## src/rtl/control_sequencer.sv

```systemverilog
// Control-unit sequencer: FETCH -> EXEC(state 0..3), drives the selected class decoder's control word.
// Optional retire counter/pulse ports when CTRL_SEQ_RETIRE_CNT_EN is defined.
module control_sequencer #(
  parameter logic [32:0] FETCH_CW        = 33'h000000010,
  parameter int          MAX_EXEC_CYCLES = 4
) (
  input  logic          clock,
  input  logic          reset,
  input  logic          stall,
  input  logic          instr_valid,
  input  logic [31:0]   instr_in,
  input  logic [263:0]  cw_bank_in,
  input  logic [4:0]    status_in,
  output logic [32:0]   cw_out,
  output logic [31:0]   instr_out,
  output logic [1:0]    state_out,
  output logic [4:0]    status_out,
  output logic [2:0]    class_out,
  output logic          fetch_phase,
  output logic          fault
`ifdef CTRL_SEQ_RETIRE_CNT_EN
  , output logic        retire_pulse,
  output logic [31:0]   retire_count
`endif
);

  typedef enum logic {FETCH, EXEC} phase_t;

  // Write-type fields suppressed while stalled: RF write, RAM write, PC FS, status load.
  localparam logic [32:0] STALL_MASK = 33'h0_0000_02B4;
  localparam logic [2:0]  CNT_LAST   = 3'(MAX_EXEC_CYCLES - 1);

  phase_t      phase, phase_nxt;
  logic [31:0] ir, ir_nxt;
  logic [1:0]  st, st_nxt;
  logic [4:0]  sr, sr_nxt;
  logic [2:0]  cnt, cnt_nxt;
  logic        flt, flt_nxt;
  logic [32:0] cw_raw;
  logic [8:0]  bank_base;

  assign bank_base = 9'(ir[28:26]) * 9'd33;

  always_ff @(posedge clock) begin
    if (reset) begin
      phase <= FETCH;
      ir    <= '0;
      st    <= '0;
      sr    <= '0;
      cnt   <= '0;
      flt   <= 1'b0;
    end else begin
      phase <= phase_nxt;
      ir    <= ir_nxt;
      st    <= st_nxt;
      sr    <= sr_nxt;
      cnt   <= cnt_nxt;
      flt   <= flt_nxt;
    end
  end

  always_comb begin
    phase_nxt = phase;
    ir_nxt    = ir;
    st_nxt    = st;
    sr_nxt    = sr;
    cnt_nxt   = cnt;
    flt_nxt   = flt;
    cw_raw    = '0;
    case (phase)
      FETCH: begin
        cw_raw = instr_valid ? FETCH_CW : '0;
        if (instr_valid && !stall) begin
          ir_nxt    = instr_in;
          st_nxt    = '0;
          cnt_nxt   = '0;
          phase_nxt = EXEC;
        end
      end
      EXEC: begin
        cw_raw = cw_bank_in[bank_base +: 33];
        if (!stall) begin
          if (cw_raw[2]) sr_nxt = status_in;
          if (cw_raw[1:0] == 2'b00) begin
            phase_nxt = FETCH;
            st_nxt    = '0;
          end else if (cnt == CNT_LAST) begin
            // Watchdog: instruction never reached NS=0 within the budget.
            phase_nxt = FETCH;
            st_nxt    = '0;
            flt_nxt   = 1'b1;
          end else begin
            st_nxt  = cw_raw[1:0];
            cnt_nxt = cnt + 3'd1;
          end
        end
      end
      default: ;
    endcase
  end

  assign cw_out      = stall ? (cw_raw & ~STALL_MASK) : cw_raw;
  assign instr_out   = ir;
  assign state_out   = st;
  assign status_out  = sr;
  assign class_out   = ir[28:26];
  assign fetch_phase = (phase == FETCH);
  assign fault       = flt;

`ifdef CTRL_SEQ_RETIRE_CNT_EN
  logic retire;
  assign retire = (phase == EXEC) && !stall && (cw_raw[1:0] == 2'b00);

  always_ff @(posedge clock) begin
    if (reset) begin
      retire_pulse <= 1'b0;
      retire_count <= '0;
    end else begin
      retire_pulse <= retire;
      if (retire) retire_count <= retire_count + 32'd1;
    end
  end
`endif

endmodule

```

## config.mk

```make
export PLATFORM = ihp-sg13g2
export DESIGN_NAME = control_sequencer
export DESIGN_NICKNAME = d
export VERILOG_FILES = /design/src/rtl/control_sequencer.sv
export SDC_FILE = /design/constraint.sdc
export NUM_CORES = 1
export LEC_CHECK = 0
export BUFFER_PORTS_ARGS = -buffer_cell sg13g2_buf_1
export CORE_MARGIN = 30
export CORE_UTILIZATION = 30
export DETAILED_ROUTE_END_ITERATION = 12
export MAX_ROUTING_LAYER = Metal4
export PLACE_DENSITY = 0.59
export SETUP_SLACK_MARGIN = 0.4
export SLEW_MARGIN = 15
export SYNTH_ARGS = -nofsm -noshare
export SYNTH_HDL_FRONTEND = slang
export SYNTH_SLANG_ARGS = --single-unit
```

## constraint.sdc

```tcl
create_clock -name clock -period 2.2 [get_ports clock]
set_input_delay 0.55 -clock clock [delete_from_list [all_inputs] [get_ports clock]]
set_output_delay 0.55 -clock clock [all_outputs]
set_load 0.02 [all_outputs]
```

* Word-level counts from Yosys, hierarchy flattened
Index checks and enable logic that the tools add are counted.
Storage, ports and cells: bits in latches 0, register bits 44, output and inout bits 77, ROM bits 0, memory bits (writable) 0, logic and storage cells 43, memories kept 0, input port bits 305
Operators by class: shift-type cells 1, div/mod/pow operators 0, reductions and logical operators 8, $lt $le $gt $ge 0, mux-type cells 18, eq/ne operators 5, multiply operators 1, add/subtract/negate cells 1, bitwise logic cells 3
Operators with widths (count):
- 264-bit by 10-bit variable part select with 33-bit output | 1
- 33-bit case mux with 2 select lines | 1
- 3-bit 2-to-1 mux | 4
- 10-bit 2-to-1 mux | 1
- 3-bit by 6-bit multiplier with 9-bit output, second input constant | 1
- 2-bit 2-to-1 mux | 4
- 4-bit AND reduction | 2
- 2-bit != test, second input constant | 3
- 3-bit case mux with 2 select lines | 1
- 5-bit 2-to-1 mux | 1
- 1-bit 2-to-1 mux | 4
- 2-bit case mux with 2 select lines | 1
- 2-bit AND reduction | 2
- 3-bit by 1-bit adder with 3-bit output, second input constant | 1
- 3-bit by 2-bit == test with 1-bit output, second input constant | 1
- 1-bit NOT | 3
- 3-bit AND reduction | 1
- 2-bit zero test | 1
- 2-bit by 1-bit != test with 1-bit output, second input constant | 1
- 1-bit case mux with 2 select lines | 1
- 1-bit logical AND | 1
- 1-bit zero test | 1

* Logic depth before layout (Yosys ltp)
depth in word-level cells 6, mapped depth 8, depth with buffers taken out 5

* Least setup slack after synthesis
Ideal clock, no wire load.
kind reg2out, from register ir[28] (netlist: instr_out[28]), to output cw_out[4], stages on the path, launching flop included 7, data arrival time 1.145 ns, buffers on the path 3, setup slack 0.505 ns, required time 1.650 ns, cell sequence dfrbpq_1 -> buf_8 -> buf_16 -> buf_2 -> mux4_1 -> o21ai_1 -> a21oi_1
Between the ends: cells in the longest elaborated chain, start to end 4
RTL lines:
- start, declared | line 34 | logic [31:0] ir, ir_nxt;
- start signal, assigned | line 54 | ir <= ir_nxt;
- 3-bit by 6-bit multiplier with 9-bit output | line 42 | assign bank_base = 9'(ir[28:26]) * 9'd33;
- 264-bit by 10-bit variable part select with 33-bit output | line 81 | cw_raw = cw_bank_in[bank_base +: 33];
- 33-bit case mux with 2 select lines | line 70 | case (phase)
- 10-bit 2-to-1 mux | line 102 | assign cw_out = stall ? (cw_raw & ~STALL_MASK) : cw_raw;
- end, declared | line 14 | output logic [32:0] cw_out,
No other way between the ends.

* Worst setup path after layout
from input cw_bank_in[134], to output cw_out[2]
Between the ends: cells in the longest elaborated chain, start to end 3
RTL lines:
- start, declared | line 12 | input logic [263:0] cw_bank_in,
- 264-bit by 10-bit variable part select with 33-bit output | line 81
- 33-bit case mux with 2 select lines | line 70
- 10-bit 2-to-1 mux | line 102
No other way between the ends.

==> reports/metrics.sh <==
SYNTH.FF_LATCH_COUNT=44
WORST_CLOCK_SKEW_NS=0.00293
METAL3ROUTEDLENGTH_MM=14.7
VIAS=4642
YOSYS.CELL_TYPES.COUNT=25
ANTENNA-DIODE-COUNT=0
MOST_USED_DFF_POST_SYNTH='sg13g2_dfrbpq_1'
SETUP.WORST_PATH.END_CLASS='output port'
CHIPHEIGHT_UM=214
YOSYSWARNINGCOUNT=1
HOLD_VIOLATIONS=0
CHIPWIDTH_UM=214
FIRST_GLOBAL_VIAS=5031
INSTANCES_NO_FILL=851
WORSTSETUPSTARTPOINT='cw_bank_in[134]'
GP_CONGESTION=0.816
HOLDCRITPATHCLASS='reg2reg'
METAL4WIRELENGTH_UM=821
RSZ0062_AT_GRT='yes'
GRT_ANTENNA_BEFORE_REPAIR=0
HPWL_MM=29.8
FINAL_LAYOUT_SIZE_SUFFIX_GT1_FRAC=0.0552
ARRIVAL_NS=1.21
ROUTE.DETAILED.VIAS_PER_INST=5.45
IO_BUFFERS=381
DRT_PASS1_ITERATIONS=4
REPORT.FINAL.SLEW_VIOL_COUNT=0
SYNTH.CELL_AREA_UM2=7120
VDD_IR_DROP_MAX_mV=3.75
CRIT_SLOWEST_CELL='sg13g2_mux4_1'
CP_SLOWEST_STAGE_DELAY_NS=0.19
ROUTE.FINAL.WIRE_LENGTH_MM=32.6
WORSTPATHREQUIRED_NS=1.65
SYN-INSTANCE-COUNT=392
PIN_COUNT=382
SYN2LAYOUT_AREA_GROWTH_PCT=50.6
TIMING.MAX_CAP.VIOLATIONS=0
SLEW_HEADROOM=0.840
WORST_PIN_SLEW_NS=0.401
OUTCOME='complete, no violations'
CRITICAL_PATH_PEAK_FANOUT=2
PLACEABLECOREAREA_UM2=23200
P_LEAK_nW=827
REG2REG_SETUP_SLACK_NS=0.79
ROUTEDWLPERCELL_UM=38.3
DETAIL_ROUTE.WIRELENGTH.METAL2_MM=17.1
STARTPOINT_TYPE='primary input'
GRT_MAX_DEGREE=9
CLOCK_TREE.HTREE_LEVEL_COUNT=3
CRIT_PATH_FREQUENT_CELL='sg13g2_buf_1'
WELL_TAP_COUNT=0
FINAL.MIN_CLOCK_PERIOD_NS=1.76
YS_SEQ_AREA_FRAC=0.303
POWER_DENSITY_nW_PER_UM2=206
FMAX_MHz=568
FP-ROW-COUNT=40
MIN_PERIOD_OVER_PERIOD=0.800
REPORT.FINAL.SETUP_VIOL=0
GRT_FIRST_PASS_WIRELENGTH_MM=44.1
DRC=0
CTS.REPORTEDPATHS.CLKPINSLEW_NS=0.03
CRIT-REG2REG-LAUNCH='instr_out[26]'
DRTANTENNAVIOLNETS=0
TRITONCTS_CLOCK_TREE='done'
GRT.TOTAL_USAGE=0.127
CTS_ROOT_BUF='sg13g2_buf_8'
AGGREGATE_NEGATIVE_SETUP_SLACK_NS=0
HOLD_BUFFERS=0
PINS_OVER_THEIR_FANOUT_LIMIT=0
DIE_AREA_UM2=45800
STARTING_DENSITY_OF_THE_CORE=0.306
GLOBALROUTE.TOTALOVERFLOW=0
CLOCK_SINKS=44
FINAL_CORE_UTILIZATION=0.461
WORST-SETUP-PATH-TYPE='in2out'
LAYOUT.NETS=1154
CLK_LATENCY_NS=0.17
WORST_CASE_CLOCK_BUFFER_DEPTH=2
TRITONCTS.NUM_BUFFERS=9
MIN_FROM='cnt[2]'
POST-PLACE-CELLS=836
WORSTPATHCELLLIST='buf_1 -> mux4_1 -> mux2_1 -> nand2b_1 -> inv_1 -> buf_1'
SYN_AVG_CELL_AREA_UM2=18.2
DRT_ITER0_DRC=236
layout by cell type, fill, tap and decap left out, drive strengths merged:
cell type  netlist  layout
a21oi           66      66
a221oi           1       1
a22oi            3       3
and2             8       8
and3             1       1
buf             44     456
dfrbpq          44      44
inv              5       9
mux2             8       8
mux4            66      66
nand2           96      96
nand2b          33      33
nand3            1       1
nand3b           1       1
nand4            1       1
nor2             8       8
nor2b            1       1
o21ai            3       3
or2              1       1
tiehi            1      44
cells by family after synthesis:
group,share of synthesized area
other cells,0.00102
simple gates,0.167
mux,0.374
compound gates,0.0946
flops,0.303
buf+inv,0.0604
layout make-up:
type	count	area [um^2]
Tie cell	44	319
Clock buffer	9	212
Fill cell	1453	12500
Sequential cell	44	2160
Inverter	5	27.2
Clock inverter	4	21.8
Multi-Input combinational cell	298	4530
Timing Repair Buffer	447	3450
sequential cells by signal, indices dropped and copies added, names as in the netlist:
signal and count:
instr_out 32, status_out 5, cnt 3, state_out 2
fault 1, phase 1
routing by layer:
| layer | track usage | vias up | share of wire |
|---|---|---|---|
| Metal1 | - | 2408 | - |
| Metal2 | 0.227 | 2158 | 0.52 |
| Metal3 | 0.146 | 76 | 0.45 |
| Metal4 | 0.00211 | 0 | 0.025 |
| Metal5 | - | - | 0 |
Yosys cell counts, types with 3 or more instances:
| master | n | area (um^2) |
|---|---|---|
| sg13g2_a21oi_1 | 66 | 599 |
| sg13g2_nor2_1 | 8 | 58.1 |
| sg13g2_nand2b_1 | 33 | 299 |
| sg13g2_a22oi_1 | 3 | 32.5 |
| sg13g2_inv_1 | 5 | 27.2 |
| sg13g2_dfrbpq_1 | 44 | 2160 |
| sg13g2_mux4_1 | 66 | 2510 |
| sg13g2_buf_2 | 8 | 72.6 |
| sg13g2_o21ai_1 | 3 | 27.2 |
| sg13g2_and2_1 | 7 | 63.5 |
| sg13g2_nand2_1 | 96 | 697 |
| sg13g2_buf_1 | 32 | 232 |
| sg13g2_mux2_1 | 8 | 145 |
timing repair:
item,CTS,global route
endpoints found under the hold margin,0,0
gates resized for setup,22,19
setup endpoints to repair,33,27
setup buffers,1,1
power breakdown:
part,total [mW],internal [mW],switching [mW]
sequential,1.14,1.12,0.0128
combinational,0.556,0.295,0.261
clock,0.514,0.306,0.207
total,2.21,1.72,0.481
through the flow:
stage	instance area, um^2	hold WS [ns]	setup WS, ns	power (mW)
after floorplan	7430	0.246	0.505	1.46
final	10700	0.270	0.439	2.21
after global routing	10700	0.283	0.354	2.31
after global placement	10300	0.262	0.377	1.68
after CTS	10600	0.270	0.394	2.22
after detailed placement	10300	0.262	0.354	1.69
path summary, 6_finish.rpt:
| check | end | cells after the start |
|---|---|---|
| worst max-delay path | cw_out[2] | 6 |
| worst min-delay path | cnt[2] | 2 |
| worst max register to register | status_out[1] | 8 |
| worst min register to register | cnt[2] | 2 |
worst max-delay path: cells and delay by family:
| kind | cells | cell delay (ns) |
|---|---|---|
| AND/OR/NAND/NOR | 1 | 0.07 |
| multiplexers | 2 | 0.36 |
| buffers and inverters | 3 | 0.23 |
Power figures use the tool's default switching activity.
